$ cat src/rtl/i2s_delay_sum_beamformer.sv
// Delay-and-sum beamformer: deserialises NUM_PAIRS stereo I2S inputs, delays each
// channel by a programmable number of frames and emits their floor average.
module i2s_delay_sum_beamformer #(
  parameter int NUM_PAIRS    = 2,
  parameter int SAMPLE_WIDTH = 8,
  parameter int SLOT_BITS    = 16,
  parameter int DEPTH        = 8,
  localparam int NCH         = 2 * NUM_PAIRS,
  localparam int CW          = $clog2(NCH),
  localparam int DW          = $clog2(DEPTH)
) (
  input  logic                    clk,
  input  logic                    rst_n,
  input  logic [NUM_PAIRS-1:0]    sd_in,
  input  logic                    cfg_we,
  input  logic [CW:0]             cfg_ch,
  input  logic [DW-1:0]           cfg_delay,
  input  logic                    cfg_mask,
  output logic                    ws,
  output logic                    sd_out,
  output logic [SAMPLE_WIDTH-1:0] sum_out,
  output logic                    sum_valid
);

  localparam int BCW   = $clog2(2 * SLOT_BITS);
  localparam int ACC_W = SAMPLE_WIDTH + CW;
  localparam logic [1:0] IDLE  = 2'd0;
  localparam logic [1:0] ACCUM = 2'd1;
  localparam logic [1:0] DONE  = 2'd2;
  localparam logic [SAMPLE_WIDTH-1:0] MSB_ONE = {1'b1, {(SAMPLE_WIDTH-1){1'b0}}};

  logic [BCW-1:0]          bc_q, bc_d;
  logic [DW-1:0]           wptr_q, wptr_d;
  logic [1:0]              state_q, state_d;
  logic [CW-1:0]           ch_q, ch_d;
  logic signed [ACC_W-1:0] acc_q, acc_d;
  logic [SAMPLE_WIDTH-1:0] cap_q [NCH];
  logic [SAMPLE_WIDTH-1:0] cap_d [NCH];
  logic [SAMPLE_WIDTH-1:0] mem_q [DEPTH][NCH];
  logic [SAMPLE_WIDTH-1:0] mem_d [DEPTH][NCH];
  logic [DW-1:0]           delay_q [NCH];
  logic [DW-1:0]           delay_d [NCH];
  logic [NCH-1:0]          mask_q, mask_d;
  logic [SAMPLE_WIDTH-1:0] sum_q, sum_d;
  logic [SAMPLE_WIDTH-1:0] out_q, out_d;

  logic [BCW-1:0]          pos;
  logic                    frame_end;
  logic                    in_sample;
  logic [DW-1:0]           rd_addr;
  logic [SAMPLE_WIDTH-1:0] rd_sample;
  logic signed [ACC_W-1:0] addend;
  logic signed [ACC_W-1:0] acc_sum;
  logic [SAMPLE_WIDTH-1:0] bit_sel;

  assign ws        = bc_q >= BCW'(SLOT_BITS);
  assign pos       = ws ? bc_q - BCW'(SLOT_BITS) : bc_q;
  assign frame_end = bc_q == BCW'(2 * SLOT_BITS - 1);
  assign in_sample = (pos >= BCW'(1)) && (pos <= BCW'(SAMPLE_WIDTH));

  // wptr_q has already advanced past the frame just written, hence the extra -1.
  assign rd_addr   = wptr_q - DW'(1) - delay_q[ch_q];
  assign rd_sample = mem_q[rd_addr][ch_q];
  assign addend    = mask_q[ch_q] ? '0
                   : {{CW{rd_sample[SAMPLE_WIDTH-1]}}, rd_sample};
  assign acc_sum   = acc_q + addend;

  // The held word is replayed MSB-first in both slots of the frame.
  assign bit_sel   = MSB_ONE >> (pos - BCW'(1));
  assign sd_out    = in_sample & (|(out_q & bit_sel));
  assign sum_out   = sum_q;
  assign sum_valid = state_q == DONE;

  always_comb begin
    // NOTE: every _d gets its default first, so no path can infer a latch.
    bc_d    = frame_end ? '0 : bc_q + BCW'(1);
    wptr_d  = wptr_q;
    state_d = state_q;
    ch_d    = ch_q;
    acc_d   = acc_q;
    cap_d   = cap_q;
    mem_d   = mem_q;
    delay_d = delay_q;
    mask_d  = mask_q;
    sum_d   = sum_q;
    out_d   = (bc_q == '0) ? sum_q : out_q;

    if (in_sample) begin
      for (int p = 0; p < NUM_PAIRS; p++) begin
        if (ws) cap_d[2*p+1] = {cap_q[2*p+1][SAMPLE_WIDTH-2:0], sd_in[p]};
        else    cap_d[2*p]   = {cap_q[2*p][SAMPLE_WIDTH-2:0], sd_in[p]};
      end
    end

    if (frame_end) begin
      for (int c = 0; c < NCH; c++) mem_d[wptr_q][c] = cap_q[c];
      wptr_d = wptr_q + DW'(1);
    end

    case (state_q)
      IDLE: begin
        if (frame_end) begin
          state_d = ACCUM;
          ch_d    = '0;
          acc_d   = '0;
        end
      end
      ACCUM: begin
        acc_d = acc_sum;
        ch_d  = ch_q + CW'(1);
        if (ch_q == CW'(NCH - 1)) begin
          state_d = DONE;
          // Arithmetic shift by CW then truncation == the top SAMPLE_WIDTH bits.
          sum_d   = acc_sum[ACC_W-1:CW];
        end
      end
      DONE:    state_d = IDLE;
      default: state_d = IDLE;
    endcase

    if (cfg_we && (cfg_ch < (CW+1)'(NCH))) begin
      delay_d[cfg_ch[CW-1:0]] = cfg_delay;
      mask_d[cfg_ch[CW-1:0]]  = cfg_mask;
    end
  end

  always_ff @(posedge clk or negedge rst_n) begin
    if (!rst_n) begin
      bc_q    <= '0;
      wptr_q  <= '0;
      state_q <= IDLE;
      ch_q    <= '0;
      acc_q   <= '0;
      cap_q   <= '{default: '0};
      // NOTE: the delay line is a flop array with reset so stale frames never leak out after reset.
      mem_q   <= '{default: '0};
      delay_q <= '{default: '0};
      mask_q  <= '0;
      sum_q   <= '0;
      out_q   <= '0;
    end else begin
      // NOTE: non-blocking assignments only, so every flop samples pre-edge values.
      bc_q    <= bc_d;
      wptr_q  <= wptr_d;
      state_q <= state_d;
      ch_q    <= ch_d;
      acc_q   <= acc_d;
      cap_q   <= cap_d;
      mem_q   <= mem_d;
      delay_q <= delay_d;
      mask_q  <= mask_d;
      sum_q   <= sum_d;
      out_q   <= out_d;
    end
  end

endmodule

$ cat config.mk
export PLATFORM = ihp-sg13g2
export DESIGN_NAME = i2s_delay_sum_beamformer
export DESIGN_NICKNAME = d
export VERILOG_FILES = /design/src/rtl/i2s_delay_sum_beamformer.sv
export SDC_FILE = /design/constraint.sdc
export NUM_CORES = 1
export LEC_CHECK = 0
export BUFFER_PORTS_ARGS = -buffer_cell sg13g2_buf_2
export CORE_MARGIN = 25
export CORE_UTILIZATION = 50
export CTS_BUF_LIST = sg13g2_buf_2
export CTS_CLUSTER_SIZE = 8
export DETAILED_ROUTE_END_ITERATION = 12
export GPL_TIMING_DRIVEN = 1
export PLACE_DENSITY = 0.69
export SLEW_MARGIN = 5
export SYNTH_ARGS = -nofsm -noshare
export SYNTH_HDL_FRONTEND = slang
export SYNTH_SLANG_ARGS = --single-unit
export TNS_END_PERCENT = 50
$ cat constraint.sdc
create_clock -name clk -period 9.09 [get_ports clk]
set_input_delay 1.818 -clock clk [delete_from_list [all_inputs] [get_ports clk]]
set_output_delay 1.818 -clock clk [all_outputs]
set_load 0.01 [all_outputs]
==> run metrics, run 1 <==
status=finished, violations left; failing checks=max-fanout violations; CTS sink cnt=342; # port buffers=22; setup tns final=0 ps; # diodes=0; vias in the first global route=12.0k; final worst-path cycle share=46.5%; htree depth=4; Mapped Cells=1,415; max cap viols=0; critical path endpoint category=flip-flop; Max Buffers Root-to-Sink=3; largest net degree at the start of global routing=17; total power density per cell area=104 nW/um2; proportion of layout cells with a drive suffix above 1=8.01%; VDD IR max=0.00176 V; worst-margin pin slew=1010 ps; syn avg cell area=21.5 um2; CTS Hold Buffers Added=0; fin util=53.5%; Leak=1900 nW; Total GRT Usage=8.28%; final hold slack=303 ps; normalized max-slew margin=59.6%; Synth cell types=35; Area contributors post-synth=dfrbpq_1 55%, mux2_1 21%, mux4_1 3.5%; CTS resizes=0; mapped cell area=30,400 um2; multi-input combinational cell area=12,000 um2; Final setup viols=0; filler instances=3,112; Reg area=16,800 um2; final clock skew=34.6 ps; vias after detailed routing=11.0k; P&R area growth vs syn=4.66%; Hold Vio Cnt, Final=0; Clock transition at path regs=60 ps; die area=87,900 um2; Inserted Clock Buffers=95; most frequent cell after synthesis=mux2_1; grt total ovfl=0; Yosys reg bits=342; TritonCTS clock tree=built; TritonRoute pass-1 iters=4; Crit Path Max Fanout=8; worst hold-check path type=flip-flop to flip-flop; postcts setup bufs=0; drt wl/cell=34.6 um; root buf cell=buf_2; Via density=6.81; RSZ-0062 raised after global routing=no; antenna viol nets, final=0; CORE AREA=59,500 um2; Row Count=64; # DRC=0; Critical Path AT=4580 ps; share of the synthesized area in the top cell type=55.1%; post-DP HPWL=41.4 mm; Die Y=297 um; Final nets=1,592; area leader, netlist=dfrbpq_1; total power=3.30 mW; achievable frequency=237 MHz; Iter 0 DRT Violations=621; worst setup path class=flip-flop to flip-flop; Clk Latency, worst-skew pair=500 ps; Worst R2R Setup Slack=4870 ps; Seq/Total Area, Yosys=55.1%; syn_nets=1,427; Syn. warnings=1; max-fanout violation count=1; fin. max-slew vios=0; WL final=56.1 mm; Crit path required time=9450 ps; Post-synth top cells=355 x mux2_1, 342 x dfrbpq_1, 101 x buf_1; Startpoint Class=flip-flop; IO Count=23; Top FF cell, synth=dfrbpq_1; tap cells=0; first-pass GRT wire length=86.3 mm; Period minus WS final=4220 ps; antenna violations before repair=0; die width=297 um; Initial Util=51.1%; GP Congestion=0.457
==> cells by family (layout without fill, tap and decap cells) <==
kind of cell | Yosys count | after routing | share of synthesized area [%]
AOI/OAI and AO/OA | 139 | 139 | 4.74
xor gates and xnor gates | 26 | 26 | 1.24
buffers and inverters | 216 | 424 | 5.46
DFF | 342 | 342 | 55.1
muxes | 383 | 383 | 24.7
and+or+nand+nor | 309 | 309 | 8.73
==> cells in the final DEF (no fill, tap or decap) <==
master	synthesis	routed
buf_2	15	119
and4_1	4	4
or4_1	5	5
a21oi_2	1	1
nor2_2	1	1
and2_1	24	24
a221oi_1	23	23
buf_1	101	179
a21o_2	1	1
or2_1	1	1
dfrbpq_1	342	342
and3_1	1	1
or3_1	1	1
nand3b_1	6	6
a21oi_1	16	16
mux2_1	355	355
nand4_1	11	11
inv_1	83	121
and3_2	2	2
nor4_1	12	12
nor3_1	46	46
nand2b_1	6	6
nand2_1	93	93
mux4_1	28	28
xnor2_1	25	25
xor2_1	1	1
nor2b_1	5	5
inv_2	0	5
o21ai_1	78	78
a21o_1	4	4
a22oi_1	16	16
nor2_1	67	67
nor4_2	1	1
nand3_1	23	23
==> state kept, by name, indices dropped and copies added (netlist names) <==
register and count:
state_q 2, sum_out 8, delay_q 12, out_q 8, mem_q 256, wptr_q 3
bc_q 5, cap_q 32, mask_q 4, ch_q 2, acc_q 10
==> routing by layer <==
metal | GRT usage (%) | wire length (um) | vias to the layer above
Metal5 | 0 | 41 | -
Metal4 | 0.0915 | 1220 | 5
Metal3 | 14.4 | 27100 | 203
Metal2 | 19.0 | 27800 | 5246
Metal1 | - | - | 5594
==> per-stage QoR <==
step | setup WS, ps | instances | cell area [um2]
6_report | 4870 | 1623 | 31800
5_1_grt | 4590 | 1623 | 31800
4_1_cts | 4970 | 1623 | 31800
3_5_place_dp | 5000 | 1483 | 30700
3_3_place_gp | 5230 | 1483 | 30700
2_1_floorplan | 6200 | 1415 | 30400
==> worst paths after layout <==
kind / from / endpoint / cells after the start
worst max-delay path: ch_q[0]$_DFFE_PN0P_ / sum_out[6]$_DFFE_PN0P_ / 18
worst min-delay path: cap_q[21]$_DFFE_PN0P_ / mem_q[117]$_DFFE_PN0P_ / 2
worst max register to register: ch_q[0]$_DFFE_PN0P_ / sum_out[6]$_DFFE_PN0P_ / 18
worst min register to register: cap_q[21]$_DFFE_PN0P_ / mem_q[117]$_DFFE_PN0P_ / 2
max in group asynchronous: rst_n / cap_q[23]$_DFFE_PN0P_ / 7
min in group asynchronous: rst_n / acc_q[9]$_DFFE_PN0P_ / 1
==> layout make-up <==
cell class	instances	area share, %
multi-input combinational	857	37.7
clock inverter	43	0.764
sequential	342	52.7
inverter	83	1.42
clock buffer	97	2.77
timing repair buffer	201	4.71
==> critical path, stage by stage, from the launching register on <==
cell	delay, ps
dfrbpq_1	280
buf_1	220
mux4_1	300
xnor2_1	260
xnor2_1	330
buf_1	280
buf_1	240
buf_1	220
nor3_1	80
nor4_1	170
nand4_1	220
and4_1	170
a21o_2	140
a221oi_1	420
o21ai_1	170
and4_1	200
a221oi_1	230
o21ai_1	110
nand3_1	50
==> report_power, final <==
group,switching [mW],internal [mW],total [mW]
clock,0.368,0.224,0.594
combinational,0.306,0.269,0.575
sequential,0.0355,2.09,2.13
Note: power is estimated with default switching activity, not from simulation.
==> run 2, diff against run 1 <==
==> constraint.sdc (replaced) <==
create_clock -name clk -period 4.25 [get_ports clk]
set_input_delay 0.85 -clock clk [delete_from_list [all_inputs] [get_ports clk]]
set_output_delay 0.85 -clock clk [all_outputs]
set_load 0.01 [all_outputs]
==> run 2 against run 1 <==
  * The flow still finishes with violations (max-fanout violations)
  * Wire length increased by 1.3%
  * Highest routed layer unchanged
  * Largest cell class unchanged
  * Critical path depth is 1 lower
  * Count of clock-buffer cells in the layout stayed put
  * Clock power rose by 120%
  * Clock skew is 4.3 ps higher
  * Non-clock buffer count grew 14
  * Sequential power increased by 110%
  * Combinational power up 120%
  * Cell count is 0.86% higher
==> run metrics, run 2 (same netlist as run 1, synthesis figures left out) <==
CORE AREA=59,500 um2; TritonRoute pass-1 iters=5; Worst R2R Setup Slack=340 ps; die area=87,900 um2; Final nets=1,607; Critical Path AT=4280 ps; instance count on the critical path=17; Total GRT Usage=8.34%; setup tns final=0 ps; fin. max-slew vios=0; worst hold-check path type=flip-flop to flip-flop; Reg-to-Reg Start=ch_q[0]$_DFFE_PN0P_; Hold Vio Cnt, Final=0; final clock skew=38.9 ps; Worst Reg2Reg Path Length in Cells=17; worst setup path class=flip-flop to flip-flop; vias after detailed routing=11.3k; Inserted Clock Buffers=96; max reg flops=256; tap cells=0; first-pass GRT wire length=86.6 mm; TritonCTS clock tree=built; status=finished, violations left; Final setup viols=0; vias in the first global route=12.0k; post-DP HPWL=41.7 mm; biggest regs=mem_q: 256 flops, cap_q: 32 flops, delay_q: 12 flops; Startpoint Class=flip-flop; total power=7.09 mW; most frequent cells in the layout=355 x mux2_1, 342 x dfrbpq_1, 176 x buf_1; RSZ-0062 raised after global routing=no; critical path endpoint category=flip-flop; max cap viols=0; # port buffers=22; Clk Latency, worst-skew pair=510 ps; root buf cell=buf_2; CTS Hold Buffers Added=0; Crit-path slowest cell=mux4_1; P&R area growth vs syn=5.23%; Max Buffers Root-to-Sink=3; htree depth=4; failing checks=max-fanout violations; fin util=53.8%; die width=297 um; # diodes=0; # DRC=0; Row Count=64; Via density=6.87; largest net degree at the start of global routing=17; final worst-path cycle share=91.9%; antenna viol nets, final=0; Top reg by flops=mem_q; Leak=1880 nW; total power density per cell area=222 nW/um2; Top delay family on crit path=simple AND/OR/NAND/NOR gates; GP Congestion=0.474; RR Endpoint=acc_q[7]$_DFFE_PN0P_; Iter 0 DRT Violations=658; worst-margin pin slew=1170 ps; worst setup path end=acc_q[7]$_DFFE_PN0P_; sum of buffers and inverters on the critical path=2; CP Cell Sequence=mux4_1 > or3_1 > and3_2 > xnor2_1 > buf_1 > buf_1 > mux2_1 > or4_1 > nand4_1 > a221oi_1 > a21o_2 > a221oi_1 > o21ai_1 > nand4_1 > nor3_1 > o21ai_1 > a22oi_1; Largest stage delay, worst path=410 ps; WL final=56.8 mm; IO Count=23; antenna violations before repair=0; Crit Path Max Fanout=8; max-fanout violation count=1; CTS sink cnt=342; grt total ovfl=0; drt wl/cell=34.7 um; commonest non-fill, non-tap cell in the layout=mux2_1; Worst Setup SP=ch_q[0]$_DFFE_PN0P_; Initial Util=51.1%; VDD IR max=0.00370 V; achievable frequency=256 MHz; Die Y=297 um; Clock transition at path regs=60 ps; Period minus WS final=3910 ps; proportion of layout cells with a drive suffix above 1=8.92%; normalized max-slew margin=53.2%; Crit path required time=4620 ps
==> run 2: area by class of cell <==
class                           count  area [um2]
Inverter                           83         452
Clock inverter                     43         245
Clock buffer                       97         880
Sequential cell                   342       16800
Multi-Input combinational cell    857       12000
Timing Repair Buffer              215        1670
Fill cell                        3141       27500
==> run 2: worst min path at each step <==
stage,cells past startpoint,start,to
2_1_floorplan,1,acc_q[1]$_DFFE_PN0P_,acc_q[1]$_DFFE_PN0P_
3_3_place_gp,2,cap_q[5]$_DFFE_PN0P_,mem_q[229]$_DFFE_PN0P_
3_5_place_dp,2,cap_q[26]$_DFFE_PN0P_,mem_q[186]$_DFFE_PN0P_
4_1_cts,2,cap_q[26]$_DFFE_PN0P_,mem_q[186]$_DFFE_PN0P_
5_1_grt,2,mem_q[237]$_DFFE_PN0P_,mem_q[237]$_DFFE_PN0P_
6_report,2,cap_q[26]$_DFFE_PN0P_,mem_q[186]$_DFFE_PN0P_
==> run 2: power breakdown <==
| group | switching, mW | internal, mW | total [mW] |
|---|---|---|---|
| logic | 0.661 | 0.607 | 1.27 |
| clock network | 0.794 | 0.480 | 1.28 |
| registers | 0.0764 | 4.47 | 4.55 |
==> run 2: routing by layer <==
metal / global-route usage, % / vias to the layer above / wire length [um]
Metal2: 19.4 / 5415 / 28400
Metal3: 14.3 / 213 / 27000
Metal4: 0.226 / 2 / 1470
Metal5: 0 / - / 3
Metal1: - / 5624 / -
==> run 2: timing repair <==
item | in CTS | in global routing
hold endpoints to repair | 0 | 0
endpoints found under the setup margin | 0 | 6
setup buffers | 0 | 5
gates resized for setup | 0 | 0
==> run 2: worst reg2reg max path: cells and delay by family, from the launching register on <==
kind | cells | stage delay [ps]
xor gates and xnor gates | 1 | 100
AOI/OAI and AO/OA | 6 | 1020
buffers and inverters | 2 | 470
DFF | 1 | 380
muxes | 2 | 590
and+or+nand+nor | 6 | 1220
==> run 2: metrics by stage <==
| stage | worst slack (ps) | std cells | hold slack, ps | area, um2 |
|---|---|---|---|---|
| 2_1_floorplan | 1360 | 1415 | 270 | 30400 |
| 3_3_place_gp | 385 | 1492 | 279 | 30800 |
| 3_5_place_dp | 269 | 1492 | 290 | 30800 |
| 4_1_cts | 273 | 1632 | 307 | 31900 |
| 5_1_grt | 55.1 | 1637 | 319 | 32000 |
| 6_report | 345 | 1637 | 303 | 32000 |
==> run 3, diff against run 2 <==
--- a/config.mk
+++ b/config.mk
@@ -7,12 +7,12 @@
 export LEC_CHECK = 0
 export BUFFER_PORTS_ARGS = -buffer_cell sg13g2_buf_2
 export CORE_MARGIN = 25
-export CORE_UTILIZATION = 50
+export CORE_UTILIZATION = 26
 export CTS_BUF_LIST = sg13g2_buf_2
 export CTS_CLUSTER_SIZE = 8
 export DETAILED_ROUTE_END_ITERATION = 12
 export GPL_TIMING_DRIVEN = 1
-export PLACE_DENSITY = 0.69
+export PLACE_DENSITY = 0.41
 export SLEW_MARGIN = 5
 export SYNTH_ARGS = -nofsm -noshare
 export SYNTH_HDL_FRONTEND = slang
==> run 3 against run 2 <==
  * The flow still finishes with violations (max-fanout violations)
  * Total power up 2.8%
  * Cell count up 1.3%
  * Combinational power increased by 3%
  * Critical path depth stayed put
  * Global-route usage shrank 2.6 points
  * Fmax rose by 1.3%
  * Wire length rose by 17%
  * First-iteration DRC count shrank 9.7%
  * Sequential share of layout area shrank 0.36 points
  * Register-to-register slack better by 50 ps
  * Utilization is 26 points lower
  * Design area up 0.69%
  * Critical endpoint is now sum_out[6]$_DFFE_PN0P_
  * Largest cell class unchanged
  * Highest routed layer unchanged
==> run metrics, run 3 (same netlist as run 1, synthesis figures left out) <==
largest net degree at the start of global routing=17; max-fanout violation count=1; antenna violations before repair=1; commonest non-fill, non-tap cell in the layout=mux2_1; most frequent cells in the layout=355 x mux2_1, 342 x dfrbpq_1, 180 x buf_1; Total GRT Usage=5.71%; fin area=32,200 um2; max cap viols=0; final clock skew=31.1 ps; TritonCTS clock tree=built; final worst-path cycle share=90.7%; tap cells=0; normalized max-slew margin=74.2%; drt wl/cell=40.2 um; worst hold-check path type=flip-flop to flip-flop; Final nets=1,620; P&R area growth vs syn=5.96%; CTS resizes=0; Clk Latency, worst-skew pair=650 ps; grt total ovfl=0; post-DP HPWL=48.6 mm; Crit-path slowest cell=mux4_1; Worst Reg2Reg Path Length in Cells=17; TritonRoute pass-1 iters=4; status=finished, violations left; total power density per cell area=227 nW/um2; # port buffers=22; most frequent CP cell=o21ai_1; # diodes=0; WL final=66.7 mm; CTS Hold Buffers Added=0; CORE AREA=116,000 um2; Critical Path AT=4360 ps; worst-margin pin slew=648 ps; Area after DPL=30,900 um2; setup tns final=0 ps; fin. max-slew vios=0; htree depth=4; Iter 0 DRT Violations=594; achievable frequency=259 MHz; Largest stage delay, worst path=390 ps; CP Cell Sequence=mux4_1 > nand3b_1 > and3_2 > xnor2_1 > buf_1 > buf_1 > mux2_1 > a221oi_1 > a22oi_1 > a21oi_1 > inv_1 > o21ai_1 > o21ai_1 > and4_1 > a221oi_1 > o21ai_1 > nand3_1; IO Count=23; first-pass GRT wire length=98.2 mm; Final setup viols=0; Die Y=392 um; GP Congestion=0.461; Crit Path Max Fanout=8; max reg flops=256; Hold Vio Cnt, Final=0; die width=392 um; Period minus WS final=3850 ps; Max Buffers Root-to-Sink=3; die area=154,000 um2; Crit path required time=4760 ps; vias after detailed routing=11.1k; antenna viol nets, final=0; # DRC=0; biggest regs=mem_q: 256 flops, cap_q: 32 flops, delay_q: 12 flops; Top reg by flops=mem_q; failing checks=max-fanout violations; Leak=5390 nW; postcts setup bufs=0; RSZ-0062 raised after global routing=no; vias in the first global route=12.1k; Initial Util=26.2%; filler instances=7,651; Clock transition at path regs=60 ps; critical path endpoint category=flip-flop; root buf cell=buf_2; worst hold stages=1; worst setup path class=flip-flop to flip-flop; Row Count=90; CTS sink cnt=342; Startpoint Class=flip-flop; Inserted Clock Buffers=105; proportion of layout cells with a drive suffix above 1=10.3%; VDD IR max=0.00283 V; Via density=6.67
[run 3: cell types whose count changed in the layout (fill, tap and decap cells not counted)]
cell / delta
buf_1: +4
buf_2: +14
buf_4: +1
buf_8: +1
inv_1: -7
inv_2: +9
[run 3: worst max-delay path, delay by kind of cell (launching register included)]
| family | cells | cell delay, ps |
|---|---|---|
| compound gates | 7 | 1340 |
| xor+xnor | 1 | 250 |
| simple gates | 4 | 590 |
| flops | 1 | 370 |
| buf+inv | 3 | 560 |
| mux | 2 | 600 |
[run 3: power breakdown]
part	switching, mW	internal (mW)	total, mW
combinational	0.689	0.616	1.31
clock	0.875	0.557	1.44
sequential	0.0773	4.48	4.55
[run 3: worst paths after layout]
check | from | endpoint | slack, ps
setup / recovery | ch_q[0]$_DFFE_PN0P_ | sum_out[6]$_DFFE_PN0P_ | 400
hold / removal | acc_q[1]$_DFFE_PN0P_ | acc_q[1]$_DFFE_PN0P_ | 300
setup reg to reg | ch_q[0]$_DFFE_PN0P_ | sum_out[6]$_DFFE_PN0P_ | 400
hold reg to reg | acc_q[1]$_DFFE_PN0P_ | acc_q[1]$_DFFE_PN0P_ | 300
max in group asynchronous | rst_n | mem_q[6]$_DFFE_PN0P_ | 2550
min in group asynchronous | rst_n | out_q[0]$_DFFE_PN0P_ | 490
[run 3: area by class of cell]
class                      instances  area [um2]  area share [%]
multi-input combinational        857       12000            37.2
sequential                       342       16800            52.0
inverter                          83         452            1.40
timing repair buffer             219        1720            5.34
clock buffer                     113        1030            3.18
clock inverter                    45         272           0.845
[run 3: routing by layer]
metal   vias up  share of wire (%)  GRT usage (%)  routed length, um
Metal1     5656                  -              -                  -
Metal2     5325                 51           13.0              33700
Metal3       90                 49           10.1              32400
Metal4        2               0.74              0                496
Metal5        -              0.021              0                 14
[run 3: stage by stage]
step	setup slack (ps)	power [mW]	hold WS, ps	instances	utilization [%]
2_1_floorplan	1360	5.57	270	1415	-
3_3_place_gp	325	5.93	289	1495	26.6
3_5_place_dp	261	5.93	292	1495	26.6
4_1_cts	230	7.32	301	1653	27.7
5_1_grt	23.0	7.61	246	1659	27.7
6_report	396	7.29	296	1659	27.7
